<file path="src/rtl/ring_pkg.sv">
// Shared ring definitions: ring geometry constants and the loader request record.
// Used by ring_byte_loader, its request FIFO, the ring itself and their benches.
package ring_pkg;

    localparam int unsigned RING_WORD_COUNT = 22;
    localparam int unsigned BITS_PER_WORD   = 8;
    localparam int unsigned RING_SLOT_W     = $clog2(RING_WORD_COUNT);

    typedef struct packed {
        logic [RING_SLOT_W-1:0]   slot;
        logic [BITS_PER_WORD-1:0] data;
        logic                     fill;
    } ring_req_t;

endpackage

</file>
<file path="src/rtl/ring_req_fifo.sv">
// Synchronous request FIFO for the ring loader: registered occupancy, sync active-high reset.
// Pushes while full and pops while empty are ignored.
module ring_req_fifo
    import ring_pkg::*;
#(
    parameter int unsigned DEPTH = 4
) (
    input  logic      clk,
    input  logic      reset,
    input  logic      push,
    input  ring_req_t wdata,
    input  logic      pop,
    output ring_req_t rdata,
    output logic      empty,
    output logic      full
);

    localparam int unsigned PTR_W = $clog2(DEPTH);

    ring_req_t        mem [DEPTH];
    logic [PTR_W-1:0] wptr_q;
    logic [PTR_W-1:0] rptr_q;
    logic [PTR_W:0]   count_q;
    logic             do_push;
    logic             do_pop;

    assign empty   = (count_q == '0);
    assign full    = (count_q == (PTR_W+1)'(DEPTH));
    assign do_push = push && !full;
    assign do_pop  = pop && !empty;
    assign rdata   = mem[rptr_q];

    always_ff @(posedge clk) begin
        if (reset) begin
            wptr_q  <= '0;
            rptr_q  <= '0;
            count_q <= '0;
        end else begin
            if (do_push) begin
                wptr_q <= wptr_q + PTR_W'(1);
            end
            if (do_pop) begin
                rptr_q <= rptr_q + PTR_W'(1);
            end
            if (do_push && !do_pop) begin
                count_q <= count_q + (PTR_W+1)'(1);
            end else if (do_pop && !do_push) begin
                count_q <= count_q - (PTR_W+1)'(1);
            end
        end
    end

    always_ff @(posedge clk) begin
        if (do_push) begin
            mem[wptr_q] <= wdata;
        end
    end

endmodule

</file>
<file path="src/rtl/ring_byte_loader.sv">
// Host-side writer for the rotating byte ring: queues (slot, byte) requests and serialises each
// into write/din while its slot is in the write window. RING_LOADER_FILL_EN adds whole-ring fill.
module ring_byte_loader
    import ring_pkg::*;
#(
    parameter int unsigned WORD_COUNT = RING_WORD_COUNT,
    parameter int unsigned FIFO_DEPTH = 4,
    parameter int unsigned SLOT_W     = $clog2(WORD_COUNT)
) (
    input  logic              clk,
    input  logic              reset,
    input  logic              in_valid,
    output logic              in_ready,
    input  logic [SLOT_W-1:0] in_slot,
    input  logic [7:0]        in_data,
`ifdef RING_LOADER_FILL_EN
    input  logic              in_fill,
`endif
    output logic              ring_write,
    output logic              ring_din,
    output logic              busy
);

    localparam logic [0:0] ST_IDLE = 1'b0;
    localparam logic [0:0] ST_SEND = 1'b1;

    logic [2:0]        phase_q;
    logic [SLOT_W-1:0] head_q;
    logic [0:0]        state_q;
    logic [0:0]        state_d;
    logic              write_d;
    logic              din_d;
    ring_req_t         req_in;
    ring_req_t         req_head;
    logic              fifo_push;
    logic              fifo_pop;
    logic              fifo_empty;
    logic              fifo_full;
    logic              slot_ok;
    logic              start;
    logic              frame_done;
    logic              last_bit;

    assign in_ready = !fifo_full && !reset;
    assign slot_ok  = 32'(in_slot) < WORD_COUNT;

    always_comb begin
        req_in      = '0;
        req_in.slot = RING_SLOT_W'(in_slot);
        req_in.data = in_data;
`ifdef RING_LOADER_FILL_EN
        req_in.fill = in_fill;
`endif
    end

    // Out-of-range slots are accepted but never queued, so they can never transmit.
    assign fifo_push = in_valid && in_ready && (slot_ok || req_in.fill);
    assign fifo_pop  = last_bit;

    ring_req_fifo #(
        .DEPTH (FIFO_DEPTH)
    ) u_fifo (
        .clk   (clk),
        .reset (reset),
        .push  (fifo_push),
        .wdata (req_in),
        .pop   (fifo_pop),
        .rdata (req_head),
        .empty (fifo_empty),
        .full  (fifo_full)
    );

    // Lock-step mirror of the ring: phase/head name the bit registered at the next edge.
    always_ff @(posedge clk) begin
        if (reset) begin
            phase_q <= 3'd1;
            head_q  <= '0;
        end else begin
            phase_q <= phase_q + 3'd1;
            if (phase_q == 3'd7) begin
                head_q <= (head_q == SLOT_W'(WORD_COUNT - 1)) ? '0 : head_q + SLOT_W'(1);
            end
        end
    end

`ifdef RING_LOADER_FILL_EN
    logic [SLOT_W-1:0] frame_q;

    assign start = (state_q == ST_IDLE) && !fifo_empty && (phase_q == 3'd0) &&
                   (req_head.fill || (SLOT_W'(req_head.slot) == head_q));
    assign frame_done = !req_head.fill || (frame_q == SLOT_W'(WORD_COUNT - 1));

    always_ff @(posedge clk) begin
        if (reset || (state_q == ST_IDLE)) begin
            frame_q <= '0;
        end else if (phase_q == 3'd7) begin
            frame_q <= frame_q + SLOT_W'(1);
        end
    end
`else
    logic unused_fill;

    assign unused_fill = req_head.fill;
    assign start = (state_q == ST_IDLE) && !fifo_empty && (phase_q == 3'd0) &&
                   (SLOT_W'(req_head.slot) == head_q);
    assign frame_done = 1'b1;
`endif

    assign last_bit = (state_q == ST_SEND) && (phase_q == 3'd7) && frame_done;

    always_comb begin
        state_d = state_q;
        write_d = 1'b0;
        din_d   = 1'b0;
        if (start) begin
            state_d = ST_SEND;
            write_d = 1'b1;
            din_d   = req_head.data[phase_q];
        end else if (state_q == ST_SEND) begin
            write_d = 1'b1;
            din_d   = req_head.data[phase_q];
            if (last_bit) begin
                state_d = ST_IDLE;
            end
        end
    end

    always_ff @(posedge clk) begin
        if (reset) begin
            state_q    <= ST_IDLE;
            ring_write <= 1'b0;
            ring_din   <= 1'b0;
        end else begin
            state_q    <= state_d;
            ring_write <= write_d;
            ring_din   <= din_d;
        end
    end

    // ring_write covers the final bit still on the pins after the pop.
    assign busy = !fifo_empty || (state_q == ST_SEND) || ring_write;

endmodule

</file>
<file path="config.mk">
export PLATFORM = asap7
export DESIGN_NAME = ring_byte_loader
export DESIGN_NICKNAME = d
export VERILOG_FILES = /design/src/rtl/ring_pkg.sv /design/src/rtl/ring_req_fifo.sv /design/src/rtl/ring_byte_loader.sv
export SDC_FILE = /design/constraint.sdc
export NUM_CORES = 1
export LEC_CHECK = 0
export BUFFER_PORTS_ARGS = -buffer_cell BUFx4_ASAP7_75t_R
export CAP_MARGIN = 30
export CELL_PAD_IN_SITES_DETAIL_PLACEMENT = 1
export CELL_PAD_IN_SITES_GLOBAL_PLACEMENT = 1
export CORE_UTILIZATION = 48
export CORNER = TC
export CTS_BUF_LIST = BUFx16f_ASAP7_75t_R
export DETAILED_ROUTE_END_ITERATION = 10
export PLACE_DENSITY = 0.79
export SYNTH_ARGS = -nofsm -noshare
export SYNTH_HDL_FRONTEND = slang
export SYNTH_HIERARCHICAL = 1
export SYNTH_MINIMUM_KEEP_SIZE = 0
export SYNTH_SLANG_ARGS = --single-unit
</file>
<file path="constraint.sdc">
# times in ps, capacitances in fF
create_clock -name clk -period 348 [get_ports clk]
set_input_delay 0 -clock clk [delete_from_list [all_inputs] [get_ports clk]]
set_output_delay 0 -clock clk [all_outputs]
set_load 0.5 [all_outputs]
</file>
======== Yosys cells after proc, flatten, opt, wreduce, memory -nomap -nowiden ========
Memory sizes are Yosys's and may differ from the RTL's. A register that Yosys moved wholly into a read port is not among the register bits.
Index checks and enable logic that the tools add are counted.
storage, ports and cells
  memories ................................ 1
  input port bits ......................... 16
  flip-flop bits (word level) ............. 18
  memory bits (writable) .................. 52
  logic and storage cells ................. 59
  output and inout port bits .............. 4
memory list
  name        depth  width  read ports  clocked after memory_dff  wr ports  line                 text
  u_fifo.mem  4      13     1           1                         1         ring_req_fifo.sv:20  ring_req_t mem [DEPTH];
cells by class
  bitwise gates (word level) .............. 1
  $add $sub $neg .......................... 6
  multiplexer cells ....................... 16
  reduce and logical (&&, ||, !) cells .... 21
  eq/ne operators ......................... 4
  order comparisons ....................... 2
operators with widths
  operator                                                     count
  logical AND 1 bit                                            11
  two-way mux 1 bit                                            10
  adder 3 x 1 -> 3 bit (second input constant)                 2
  equality test 3 bit (second input constant)                  2
  logical NOT 3 bit                                            2
  two-way mux 3 bit                                            2
  adder 5 x 1 -> 5 bit (second input constant)                 1
  equality test 5 bit                                          1
  equality test 5 bit (second input constant)                  1
  logical NOT 1 bit                                            5
  less-than comparator 5 bit (second input constant)           1
  two-way mux 5 bit                                            1
  adder 2 x 1 -> 2 bit (second input constant)                 2
  less-than comparator 3 x 4 -> 1 bit (second input constant)  1
  two-way mux 2 bit                                            2
  binary-select mux 1 bit (select 3 bit)                       1
  subtractor 3 x 1 -> 3 bit (second input constant)            1
  logical OR 1 bit                                             2
  nonzero test 2 bit                                           1
  inverter 1 bit                                               1

======== Depth between registers and ports, before layout ========
Gate-level depths: netlist (run 1).
  word-level depth ........................ 10
  mapped depth ............................ 9
  gate-level depth less buffers ........... 8

======== Cells and area by module ========
Netlist (run 1), hierarchy kept.
by module, submodules not included
  module            times used  cells each  seq. area each (um^2)  area each (um^2)
  ring_req_fifo     1           358         18.954                 45.140
  ring_byte_loader  1           86          3.208                  10.016

======== Worst setup path before layout (run 1) ========
Ideal clock, no wire load.
  path kind ............................... register to register
  from .................................... register with a tool-made name
  to ...................................... register ring_din
  library setup time ...................... 20.8 ps
  path buffers ............................ 2
  path slack .............................. 46.0 ps
  clock period less this slack ............ 302.0 ps
  cell stages (with the launch flop) ...... 10
  data required time ...................... 327.2 ps
  arrival time ............................ 281.2 ps
  path through ............................ DFFHQNx1 -> BUFx2 -> BUFx2 -> NAND2x1 -> OA21x2 -> AO21x1 -> XNOR2x2 -> OR3x1 -> OA31x2 -> AOI21x1
RTL lines
  element                 line                     text
  end signal: assignment  ring_byte_loader.sv:136  ring_din <= din_d;
  end: declaration        ring_byte_loader.sv:20   output logic ring_din,

======== Worst setup path after layout (run 1) ========
  from .................................... register u_fifo.count_q[1]
  to ...................................... memory u_fifo/mem[1][7] (netlist name)
on the way
  longest elaborated chain between the ends .. 8
RTL lines
  element                                  line                    text
  start: declaration                       ring_req_fifo.sv:23     logic [PTR_W:0] count_q;
  start signal: assignment                 ring_req_fifo.sv:46     count_q <= count_q + (PTR_W+1)'(1);
  start signal: assignment                 ring_req_fifo.sv:48     count_q <= count_q - (PTR_W+1)'(1);
  equality test 3 bit                      ring_req_fifo.sv:28     assign full = (count_q == (PTR_W+1)'(DEPTH));
  net fifo_full                            ring_byte_loader.sv:38  logic fifo_full;
  logical NOT 1 bit                        ring_byte_loader.sv:44  assign in_ready = !fifo_full && !reset;
  logical AND 1 bit                        ring_byte_loader.sv:44
  logical AND 1 bit (2 in series)          ring_byte_loader.sv:57  assign fifo_push = in_valid && in_ready && (slot_ok || req_in.fill);
  net fifo_push                            ring_byte_loader.sv:35  logic fifo_push;
  logical AND 1 bit                        ring_req_fifo.sv:29     assign do_push = push && !full;
  two-way mux 1 bit                        ring_req_fifo.sv:54     if (do_push) begin
  two-way mux 1 bit (not written as such)  ring_req_fifo.sv:55     mem[wptr_q] <= wdata;
  end: declaration                         ring_req_fifo.sv:20
The timed path passes the listed nets, and every way through them passes these cells.

==> results of run 1 <==
==> worst max-delay path, stage by stage, from the launching register on <==
cell                  delay, ps
DFFHQNx1_ASAP7_75t_R         70
NAND2x2_ASAP7_75t_R          31
NOR2x1_ASAP7_75t_R           16
NOR2x1_ASAP7_75t_R           14
AND3x1_ASAP7_75t_R           41
OA211x2_ASAP7_75t_R          61
NAND2x2_ASAP7_75t_R          37
AO21x2_ASAP7_75t_R           36
==> metrics by stage <==
step | worst slack, ps | utilization | area, sq um | total power, W
5_1_grt | 14.8 | 0.553 | 59.1 | 0.000803
3_5_place_dp | 33.1 | 0.509 | 54.4 | 0.000493
6_report | 28.7 | 0.553 | 59.1 | 0.000783
3_3_place_gp | 33.9 | 0.509 | 54.4 | 0.000491
4_1_cts | 33.6 | 0.553 | 59.1 | 0.000785
2_1_floorplan | 50.1 | - | 52.6 | 0.000476
==> path summary, 6_finish.rpt <==
kind | from | endpoint | cells after the start
worst max-delay path | u_fifo/count_q[1] | u_fifo/mem[1][7] | 7
worst min-delay path | in_data[6] | u_fifo/mem[0][7] | 3
worst max register to register | u_fifo/count_q[1] | u_fifo/mem[1][7] | 7
worst min register to register | u_fifo/mem[2][1] | u_fifo/mem[2][1] | 2
==> registers in the layout (all words and copies together), names as in the netlist, named ones only <==
signal / cells
state_q: 1
head_q: 5
u_fifo/rptr_q: 2
u_fifo/mem: 52
phase_q: 3
ring_din: 1
u_fifo/wptr_q: 2
ring_write: 1
u_fifo/count_q: 3
==> cell type report <==
cell class	count	area, sq um	area share
multi-input cells	259	25.4	0.429
flip-flops and latches	72	21.0	0.355
repair buffers	49	4.45	0.0752
clock buffers	9	2.89	0.0488
inverters	63	2.78	0.0471
well taps	76	2.22	0.0375
clock inverters	7	0.408	0.00690
==> routing by layer <==
metal  part of all wire  track usage  vias to the layer above
M4                0.051       0.0202                       25
M6                    0            0                        0
M1                    -            -                     1446
M3                 0.52        0.181                      119
M2                 0.40        0.186                     1924
M7                    0            0                        -
M5                0.025       0.0303                        0
==> report_power, final <==
| part | internal (W) | leakage (nW) | total (W) | switching, W |
|---|---|---|---|---|
| combinational | 0.0000988 | 33.6 | 0.000159 | 0.0000605 |
| clock | 0.000182 | 4.96 | 0.000290 | 0.000108 |
| sequential | 0.000308 | 16.1 | 0.000333 | 0.0000248 |
| total | 0.000589 | 54.6 | 0.000783 | 0.000194 |
==> timing repair <==
action | 4_1_cts | 5_1_grt
endpoints found under the hold margin | 49 | 0
hold buffers | 20 | 0
resized for setup | 0 | 0
==> impl_metrics.prom, run 1 <==
# TYPE chip_impl_metric gauge
chip_impl_metric{name="tritoncts.num_buffers",unit=""} 9
chip_impl_metric{name="synth_cell_area",unit="sq um"} 52.6
chip_impl_metric{name="post-cts-setup-buffers",unit=""} 0
chip_impl_metric{name="floorplan.core_area",unit="sq um"} 107
chip_impl_metric{name="design.final.nets",unit=""} 470
chip_impl_metric{name="worst_skew_pair.late_latency",unit="ps"} 48
chip_impl_metric{name="worst_ep_required_time",unit="ps"} 390
chip_impl_metric{name="grt_start_max_net_pins",unit=""} 53
chip_impl_metric{name="syn_to_final_growth",unit="%"} 12.3
chip_impl_info{name="tritoncts_clock_tree",value="built"} 1
chip_impl_metric{name="dp_cells",unit=""} 499
chip_impl_metric{name="nFillCells",unit=""} 774
chip_impl_metric{name="boundaryPins",unit=""} 20
chip_impl_metric{name="globalplace.congestion",unit=""} 0.523
chip_impl_metric{name="setup_tns",unit="ps"} 0
chip_impl_metric{name="finalWorstPathRequiredPeriod",unit="ps"} 319
chip_impl_metric{name="report.final.setup_viol",unit=""} 0
chip_impl_metric{name="max_slew.worst_pin.slew",unit="ps"} 101
chip_impl_metric{name="place_hpwl",unit="microns"} 663
chip_impl_info{name="cp-end-kind",value="register"} 1
chip_impl_metric{name="p_leak",unit="nW"} 54.6
chip_impl_metric{name="grt.total_usage",unit=""} 0.0857
chip_impl_metric{name="final.setup_skew",unit="ps"} 4.11
chip_impl_metric{name="first_global_vias",unit=""} 3478
chip_impl_info{name="rsz_0062_raised_after_global_routing",value="no"} 1
chip_impl_info{name="timing.hold.worst.class",value="input pin to register"} 1
chip_impl_metric{name="start_util",unit=""} 0.492
chip_impl_metric{name="clk_path_buf_depth",unit=""} 2
chip_impl_metric{name="final_min_period_over_clock_period",unit=""} 0.918
chip_impl_metric{name="grt_overflow_total",unit=""} 0
chip_impl_metric{name="routed-wl-m4",unit="microns"} 51
chip_impl_info{name="mostFrequentLayoutCell",value="DFFHQNx1_ASAP7_75t_R"} 1
chip_impl_metric{name="post_synth.cell_area_avg",unit="sq um"} 0.124
chip_impl_metric{name="relSlewSlack",unit=""} 0.685
chip_impl_metric{name="drive_gt1_frac",unit=""} 0.331
chip_impl_metric{name="ir_worst_vdd",unit="mV"} 5.20
chip_impl_metric{name="power_density",unit="nW/um^2"} 13200
chip_impl_metric{name="route.detailed.drc",unit=""} 0
chip_impl_metric{name="maxCapViolations",unit=""} 0
chip_impl_metric{name="hold_violations",unit=""} 0
chip_impl_metric{name="critical_path.max_fanout",unit=""} 15
chip_impl_metric{name="vias",unit=""} 3514
chip_impl_metric{name="dieArea",unit="sq um"} 156
chip_impl_metric{name="postRouteAntennaNets",unit=""} 0
chip_impl_metric{name="drt_iter0_drc",unit=""} 101
chip_impl_metric{name="dieHeight",unit="microns"} 12.5
chip_impl_metric{name="firstDrtPassIters",unit=""} 3
chip_impl_metric{name="finalMaxSlewViolations",unit=""} 0
chip_impl_metric{name="finalWirelength",unit="microns"} 1000
chip_impl_metric{name="timing.critical_path.arrival",unit="ps"} 361
chip_impl_metric{name="rows",unit=""} 38
chip_impl_info{name="root_buffer",value="BUFx16f_ASAP7_75t_R"} 1
chip_impl_metric{name="clock_sink_count",unit=""} 72
chip_impl_metric{name="fin_hold_ws",unit="ps"} 2.27
chip_impl_metric{name="synth-warning-count",unit=""} 33
chip_impl_metric{name="ctsHtreeMaxLevel",unit=""} 3
chip_impl_metric{name="port_buffers",unit=""} 19
chip_impl_metric{name="avgViaCountPerCell",unit=""} 6.57
chip_impl_metric{name="diodes",unit=""} 0
chip_impl_metric{name="m3RoutedLength",unit="microns"} 520
chip_impl_metric{name="rrSetupSlack",unit="ps"} 29
chip_impl_metric{name="grt_pass1_wl",unit="microns"} 1660
chip_impl_metric{name="routedWlPerCell",unit="microns"} 1.88
chip_impl_info{name="status",value="complete, no violations"} 1
chip_impl_info{name="worstSetupPathType",value="register to register"} 1
chip_impl_metric{name="clk_transition_reported_paths",unit="ps"} 11
chip_impl_metric{name="post_layout_nonfiller_instances",unit=""} 535
chip_impl_metric{name="post_synth_inst_count",unit=""} 424
chip_impl_metric{name="die_w",unit="microns"} 12.5
chip_impl_info{name="sort_of_element_at_the_start_of_the_critical_path",value="register"} 1
chip_impl_metric{name="highest_clock_rate",unit="MHz"} 3130
chip_impl_info{name="mostFrequentLayoutCells",value="DFFHQNx1_ASAP7_75t_R, INVx1_ASAP7_75t_R, AO21x1_ASAP7_75t_R"} 1
chip_impl_metric{name="detail_route.wirelength.m2",unit="microns"} 406
No activity file was read; power rests on OpenSTA's default activity.
==> run 2, diff against run 1 <==
Settings changed: SETUP_SLACK_MARGIN set to 50.0.
==> impl_metrics.prom, run 2 (synthesis gave the netlist of run 1 again) <==
# TYPE chip_impl_metric gauge
chip_impl_metric{name="grt.total_usage",unit=""} 0.0888
chip_impl_metric{name="drive_gt1_frac",unit=""} 0.351
chip_impl_metric{name="setup_tns",unit="ps"} 0
chip_impl_metric{name="ctsHtreeMaxLevel",unit=""} 3
chip_impl_metric{name="m3RoutedLength",unit="microns"} 550
chip_impl_metric{name="switching_share",unit=""} 0.248
chip_impl_metric{name="floorplan.core_area",unit="sq um"} 107
chip_impl_metric{name="clk_transition_reported_paths",unit="ps"} 11
chip_impl_metric{name="post-route-cell-area",unit="sq um"} 60.7
chip_impl_metric{name="clk_path_buf_depth",unit=""} 2
chip_impl_info{name="largest_register",value="u_fifo/mem"} 1
chip_impl_metric{name="finalWorstPathRequiredPeriod",unit="ps"} 296
chip_impl_metric{name="port_buffers",unit=""} 19
chip_impl_metric{name="clock_sink_count",unit=""} 72
chip_impl_metric{name="die_w",unit="microns"} 12.5
chip_impl_info{name="rsz_0062_raised_after_global_routing",value="yes"} 1
chip_impl_metric{name="globalplace.congestion",unit=""} 0.523
chip_impl_metric{name="internal_power",unit="W"} 0.000590
chip_impl_metric{name="boundaryPins",unit=""} 20
chip_impl_metric{name="start_util",unit=""} 0.492
chip_impl_metric{name="multiInputGateArea",unit="sq um"} 25.8
chip_impl_info{name="global_route.peak_usage_layer",value="M2"} 1
chip_impl_metric{name="finalWirelength",unit="microns"} 1080
chip_impl_info{name="largestRegisters",value="u_fifo/mem: 52 flops, head_q: 5 flops"} 1
chip_impl_info{name="status",value="complete, no violations"} 1
chip_impl_metric{name="report.final.setup_viol",unit=""} 0
chip_impl_metric{name="p_leak",unit="nW"} 58.4
chip_impl_metric{name="design.final.nets",unit=""} 481
chip_impl_metric{name="avgViaCountPerCell",unit=""} 6.71
chip_impl_metric{name="maxCapViolations",unit=""} 0
chip_impl_info{name="worstSetupPathType",value="register to register"} 1
chip_impl_metric{name="timing.critical_path.arrival",unit="ps"} 331
chip_impl_metric{name="nFillCells",unit=""} 769
chip_impl_metric{name="dieHeight",unit="microns"} 12.5
chip_impl_metric{name="vias",unit=""} 3662
chip_impl_metric{name="drt_iter0_drc",unit=""} 91
chip_impl_metric{name="detail_route.wirelength.m2",unit="microns"} 435
chip_impl_metric{name="hold_violations",unit=""} 0
chip_impl_metric{name="max_slew.worst_pin.slew",unit="ps"} 70.9
chip_impl_metric{name="power_density",unit="nW/um^2"} 12900
chip_impl_info{name="tritoncts_clock_tree",value="built"} 1
chip_impl_metric{name="routed-wl-m4",unit="microns"} 65
chip_impl_metric{name="first_global_vias",unit=""} 3534
chip_impl_metric{name="rows",unit=""} 38
chip_impl_metric{name="syn_to_final_growth",unit="%"} 15.4
chip_impl_info{name="sort_of_element_at_the_start_of_the_critical_path",value="register"} 1
chip_impl_metric{name="ir_worst_vdd",unit="mV"} 5.20
chip_impl_info{name="mostFrequentLayoutCell",value="DFFHQNx1_ASAP7_75t_R"} 1
chip_impl_metric{name="tritoncts.num_buffers",unit=""} 9
chip_impl_metric{name="finalMaxSlewViolations",unit=""} 0
chip_impl_metric{name="power.share.sequential",unit=""} 0.424
chip_impl_metric{name="final_min_period_over_clock_period",unit=""} 0.852
chip_impl_metric{name="postRouteAntennaNets",unit=""} 0
chip_impl_metric{name="m3_track_demand_over_resource_in_global_routing",unit=""} 0.188
chip_impl_metric{name="grt_pass1_wl",unit="microns"} 1710
chip_impl_metric{name="p_comb_frac",unit=""} 0.206
chip_impl_metric{name="clockPowerShare",unit=""} 0.370
chip_impl_metric{name="regArea",unit="sq um"} 21.0
chip_impl_metric{name="route.detailed.drc",unit=""} 0
chip_impl_info{name="timing.hold.worst.class",value="input pin to register"} 1
chip_impl_metric{name="highest_clock_rate",unit="MHz"} 3370
chip_impl_info{name="root_buffer",value="BUFx16f_ASAP7_75t_R"} 1
chip_impl_metric{name="worst_ep_required_time",unit="ps"} 383
chip_impl_info{name="mostFrequentLayoutCells",value="DFFHQNx1_ASAP7_75t_R, INVx1_ASAP7_75t_R, AO21x1_ASAP7_75t_R"} 1
chip_impl_metric{name="grtUsagem2",unit=""} 0.193
chip_impl_metric{name="grt_util_m4",unit=""} 0.0202
chip_impl_metric{name="relSlewSlack",unit=""} 0.778
chip_impl_metric{name="firstDrtPassIters",unit=""} 3
chip_impl_metric{name="worst_skew_pair.late_latency",unit="ps"} 48
chip_impl_metric{name="grt_start_max_net_pins",unit=""} 53
chip_impl_metric{name="place_hpwl",unit="microns"} 663
chip_impl_metric{name="final.setup_skew",unit="ps"} 3.82
chip_impl_metric{name="diodes",unit=""} 0
chip_impl_metric{name="p_sw",unit="W"} 0.000195
chip_impl_metric{name="placed_area",unit="sq um"} 54.4
chip_impl_metric{name="critical_path.max_fanout",unit=""} 26
chip_impl_metric{name="dieArea",unit="sq um"} 156
chip_impl_metric{name="final_util",unit=""} 0.568
chip_impl_metric{name="grt_overflow_total",unit=""} 0
chip_impl_info{name="cp-end-kind",value="register"} 1
chip_impl_metric{name="fin_total_pwr",unit="W"} 0.000785
chip_impl_metric{name="max_ffs_per_register",unit=""} 52
chip_impl_metric{name="routedWlPerCell",unit="microns"} 1.97
==> run 2: changes by cell type in the layout (fill, tap and decap cells not counted), sizes merged <==
| cell | before | now |
|---|---|---|
| OA211 | 21 | 22 |
| BUF | 58 | 66 |
| NAND2 | 38 | 40 |
==> run 2: final timing paths <==
kind / from / to / slack [ps] / depth (start not counted)
worst max-delay path: register / ring_din / 52 / 7
worst min-delay path: in_data[6] / u_fifo/mem[0][7] / 2 / 3
worst max register to register: register / ring_din / 52 / 7
worst min register to register: u_fifo/mem[2][1] / u_fifo/mem[2][1] / 66 / 2
==> run 2: final cells by class <==
class                           instances  share of cell area
Inverter                               63              0.0458
Timing Repair Buffer                   57              0.0924
Tap cell                               76              0.0365
Clock inverter                          7             0.00672
Multi-Input combinational cell        262               0.425
Sequential cell                        72               0.346
Clock buffer                            9              0.0475
==> run 2: per-layer routing <==
metal / vias to the layer above / part of all wire
M1: 1473 / -
M7: - / 0
M6: 0 / 0
M4: 25 / 0.060
M2: 2010 / 0.40
M5: 0 / 0.023
M3: 154 / 0.51
==> run 2: critical path, stage by stage, from the launching register on <==
cell and delay [ps]:
DFFHQNx2_ASAP7_75t_R 73, BUFx8_ASAP7_75t_R 45, OA211x2_ASAP7_75t_R 41, AO21x1_ASAP7_75t_R 25, XOR2x2_ASAP7_75t_R 36, NAND2x1_ASAP7_75t_R 10, OA31x2_ASAP7_75t_R 30, AOI21x1_ASAP7_75t_R 15
==> run 2: what timing repair did <==
item,4_1_cts,5_1_grt
hold buffers,20,0
cloned,3,2
endpoints found under the setup margin,38,39
endpoints found under the hold margin,49,0
pin swaps,5,1
resized for setup,5,3
setup buffers,5,1
==> run 2: metrics by stage <==
stage	std cells	worst slack, ps	hold WS (ps)
2_1_floorplan	423	50.1	-5.29
3_3_place_gp	499	33.9	29.9
3_5_place_dp	499	33.1	30.1
4_1_cts	543	50.3	0.0754
5_1_grt	546	45.1	1.67
6_report	546	51.6	2.34
==> run 2: power groups by stage <==
stage                     logic [W]  registers (W)  clock network [W]
after CTS                  0.000160       0.000333           0.000292
after detailed placement   0.000154       0.000339                  0
final                      0.000161       0.000333           0.000290
after floorplan            0.000140       0.000336                  0
after global placement     0.000153       0.000339                  0
after global routing       0.000169       0.000335           0.000301
==> run 3, diff against run 2 <==
Settings changed: BUFFER_PORTS_ARGS -buffer_cell BUFx4_ASAP7_75t_R to -buffer_cell BUFx2_ASAP7_75t_R, PLACE_DENSITY 0.79 to not set, PLACE_DENSITY_LB_ADDON set to 0.12.
==> impl_metrics.prom, run 3 (synthesis gave the netlist of run 1 again) <==
# TYPE chip_impl_metric gauge
chip_impl_info{name="status",value="complete, no violations"} 1
chip_impl_info{name="crit_slowest_cell",value="DFFHQNx2_ASAP7_75t_R"} 1
chip_impl_info{name="mostFrequentLayoutCell",value="DFFHQNx1_ASAP7_75t_R"} 1
chip_impl_metric{name="clk_transition_reported_paths",unit="ps"} 10
chip_impl_metric{name="avgViaCountPerCell",unit=""} 6.62
chip_impl_metric{name="critical_path.max_fanout",unit=""} 7
chip_impl_metric{name="finalWorstPathRequiredPeriod",unit="ps"} 293
chip_impl_metric{name="finalMaxSlewViolations",unit=""} 0
chip_impl_metric{name="nFillCells",unit=""} 791
chip_impl_metric{name="dieArea",unit="sq um"} 156
chip_impl_metric{name="fin_total_pwr",unit="W"} 0.000775
chip_impl_metric{name="grt_pass1_wl",unit="microns"} 1800
chip_impl_info{name="crit_chain",value="BUFx6f -> NAND2x1 -> OA211x2 -> AO21x1 -> AO22x1 -> OR3x1 -> OA31x2 -> AOI21x1"} 1
chip_impl_info{name="sort_of_element_at_the_start_of_the_critical_path",value="register"} 1
chip_impl_metric{name="final_util",unit=""} 0.567
chip_impl_metric{name="grt_overflow_total",unit=""} 0
chip_impl_metric{name="grt_start_max_net_pins",unit=""} 29
chip_impl_metric{name="syn_to_final_growth",unit="%"} 15.2
chip_impl_info{name="worstSetupPathType",value="register to register"} 1
chip_impl_metric{name="final.setup_skew",unit="ps"} 3.22
chip_impl_metric{name="final_min_period_over_clock_period",unit=""} 0.842
chip_impl_metric{name="clk_path_buf_depth",unit=""} 2
chip_impl_info{name="tritoncts_clock_tree",value="built"} 1
chip_impl_metric{name="report.final.setup_viol",unit=""} 0
chip_impl_metric{name="max_ffs_per_register",unit=""} 52
chip_impl_metric{name="hold_violations",unit=""} 0
chip_impl_metric{name="timing.critical_path.slowest_cell_delay",unit="ps"} 71
chip_impl_metric{name="post_place_setup_slack",unit="ps"} 27.6
chip_impl_metric{name="maxCapViolations",unit=""} 0
chip_impl_metric{name="timing.critical_path.arrival",unit="ps"} 325
chip_impl_metric{name="vias",unit=""} 3665
chip_impl_metric{name="dieHeight",unit="microns"} 12.5
chip_impl_metric{name="first_global_vias",unit=""} 3663
chip_impl_metric{name="firstDrtPassIters",unit=""} 4
chip_impl_metric{name="drive_gt1_frac",unit=""} 0.360
chip_impl_info{name="root_buffer",value="BUFx16f_ASAP7_75t_R"} 1
chip_impl_metric{name="tritoncts.num_buffers",unit=""} 9
chip_impl_metric{name="rows",unit=""} 38
chip_impl_metric{name="p_leak",unit="nW"} 57.4
chip_impl_metric{name="diodes",unit=""} 0
chip_impl_metric{name="postRouteAntennaNets",unit=""} 0
chip_impl_info{name="mostFrequentLayoutCells",value="DFFHQNx1_ASAP7_75t_R, INVx1_ASAP7_75t_R, BUFx2_ASAP7_75t_R"} 1
chip_impl_info{name="cp-end-kind",value="register"} 1
chip_impl_metric{name="die_w",unit="microns"} 12.5
chip_impl_metric{name="worst_ep_required_time",unit="ps"} 380
chip_impl_metric{name="finalWirelength",unit="microns"} 1120
chip_impl_metric{name="floorplan.core_area",unit="sq um"} 107
chip_impl_info{name="timing.hold.worst.class",value="input pin to register"} 1
chip_impl_info{name="rsz_0062_raised_after_global_routing",value="no"} 1
chip_impl_info{name="largest_register",value="u_fifo/mem"} 1
chip_impl_metric{name="drt_iter0_drc",unit=""} 71
chip_impl_metric{name="layout_setup_ws",unit="ps"} 55.1
chip_impl_metric{name="ir_worst_vdd",unit="mV"} 5.05
chip_impl_metric{name="design.final.nets",unit=""} 491
chip_impl_metric{name="relSlewSlack",unit=""} 0.786
chip_impl_metric{name="max_slew.worst_pin.slew",unit="ps"} 68.6
chip_impl_info{name="largestRegisters",value="u_fifo/mem: 52 flops, head_q: 5 flops"} 1
chip_impl_metric{name="port_buffers",unit=""} 19
chip_impl_metric{name="highest_clock_rate",unit="MHz"} 3410
chip_impl_metric{name="globalplace.congestion",unit=""} 0.547
chip_impl_metric{name="boundaryPins",unit=""} 20
chip_impl_metric{name="start_util",unit=""} 0.492
chip_impl_metric{name="ctsHtreeMaxLevel",unit=""} 3
chip_impl_metric{name="power_density",unit="nW/um^2"} 12800
chip_impl_metric{name="setup_tns",unit="ps"} 0
chip_impl_metric{name="worst_skew_pair.late_latency",unit="ps"} 47
chip_impl_metric{name="grt.total_usage",unit=""} 0.0948
chip_impl_metric{name="routedWlPerCell",unit="microns"} 2.02
chip_impl_metric{name="place_hpwl",unit="microns"} 672
chip_impl_metric{name="clock_sink_count",unit=""} 72
chip_impl_metric{name="route.detailed.drc",unit=""} 0
==> run 3: cell count changes in the layout (fill, tap and decap cells not counted), moves of 2 or more <==
cell                delta
INVx3_ASAP7_75t_R      -2
BUFx8_ASAP7_75t_R      -2
BUFx6f_ASAP7_75t_R     +4
BUFx2_ASAP7_75t_R     +27
BUFx4_ASAP7_75t_R     -19
==> run 3: worst paths after layout <==
check | cells after the start | end | slack (ps) | start
hold / removal | 3 | u_fifo/mem[0][9] | 2 | in_slot[0]
hold reg to reg | 2 | u_fifo/mem[2][13] | 66 | u_fifo/mem[2][13]
setup reg to reg | 8 | ring_din | 55 | register
setup / recovery | 8 | ring_din | 55 | register
==> run 3: final cells by class <==
cell class / count / area [sq um] / area share
multi-input cells: 263 / 25.9 / 0.428
repair buffers: 66 / 5.55 / 0.0916
inverters: 63 / 2.78 / 0.0459
flip-flops and latches: 72 / 21.0 / 0.347
well taps: 76 / 2.22 / 0.0365
clock inverters: 5 / 0.248 / 0.00409
clock buffers: 9 / 2.89 / 0.0476
==> run 3: where the power goes <==
| part | total, W | switching (W) | internal (W) |
|---|---|---|---|
| combinational | 0.000160 | 0.0000610 | 0.0000989 |
| sequential | 0.000334 | 0.0000256 | 0.000309 |
| clock | 0.000281 | 0.000102 | 0.000180 |
| total | 0.000775 | 0.000188 | 0.000587 |
==> run 3: repair_timing <==
item,4_1_cts,5_1_grt
hold buffers,28,0
gates resized for setup,3,1
cloned,4,0
pin swaps,5,0
setup buffers,7,0
endpoints found under the hold margin,56,0
endpoints found under the setup margin,29,1
==> run 3: per-stage QoR <==
| step | instances | hold slack (ps) | area (sq um) |
|---|---|---|---|
| 2_1_floorplan | 423 | -5.29 | 52.6 |
| 3_3_place_gp | 501 | 30.1 | 54.0 |
| 3_5_place_dp | 501 | 30.9 | 54.0 |
| 4_1_cts | 554 | 0.460 | 60.6 |
| 5_1_grt | 554 | 1.85 | 60.6 |
| 6_report | 554 | 2.06 | 60.6 |
==> run 3: layer usage <==
metal,track usage,vias up,wire length [microns]
M3,0.204,141,573
M5,0.0265,2,23
M1,-,1494,-
M4,0.0275,26,65
M2,0.202,2002,454
M6,0,0,0
M7,0,-,0
==> run 3: critical path, delay by kind of cell, from the launching register on <==
family / cells / cell delay [ps]
AO/OA/AOI/OAI: 5 / 136
buffers and inverters: 1 / 28
flip-flops: 1 / 71
AND/OR/NAND/NOR: 2 / 41
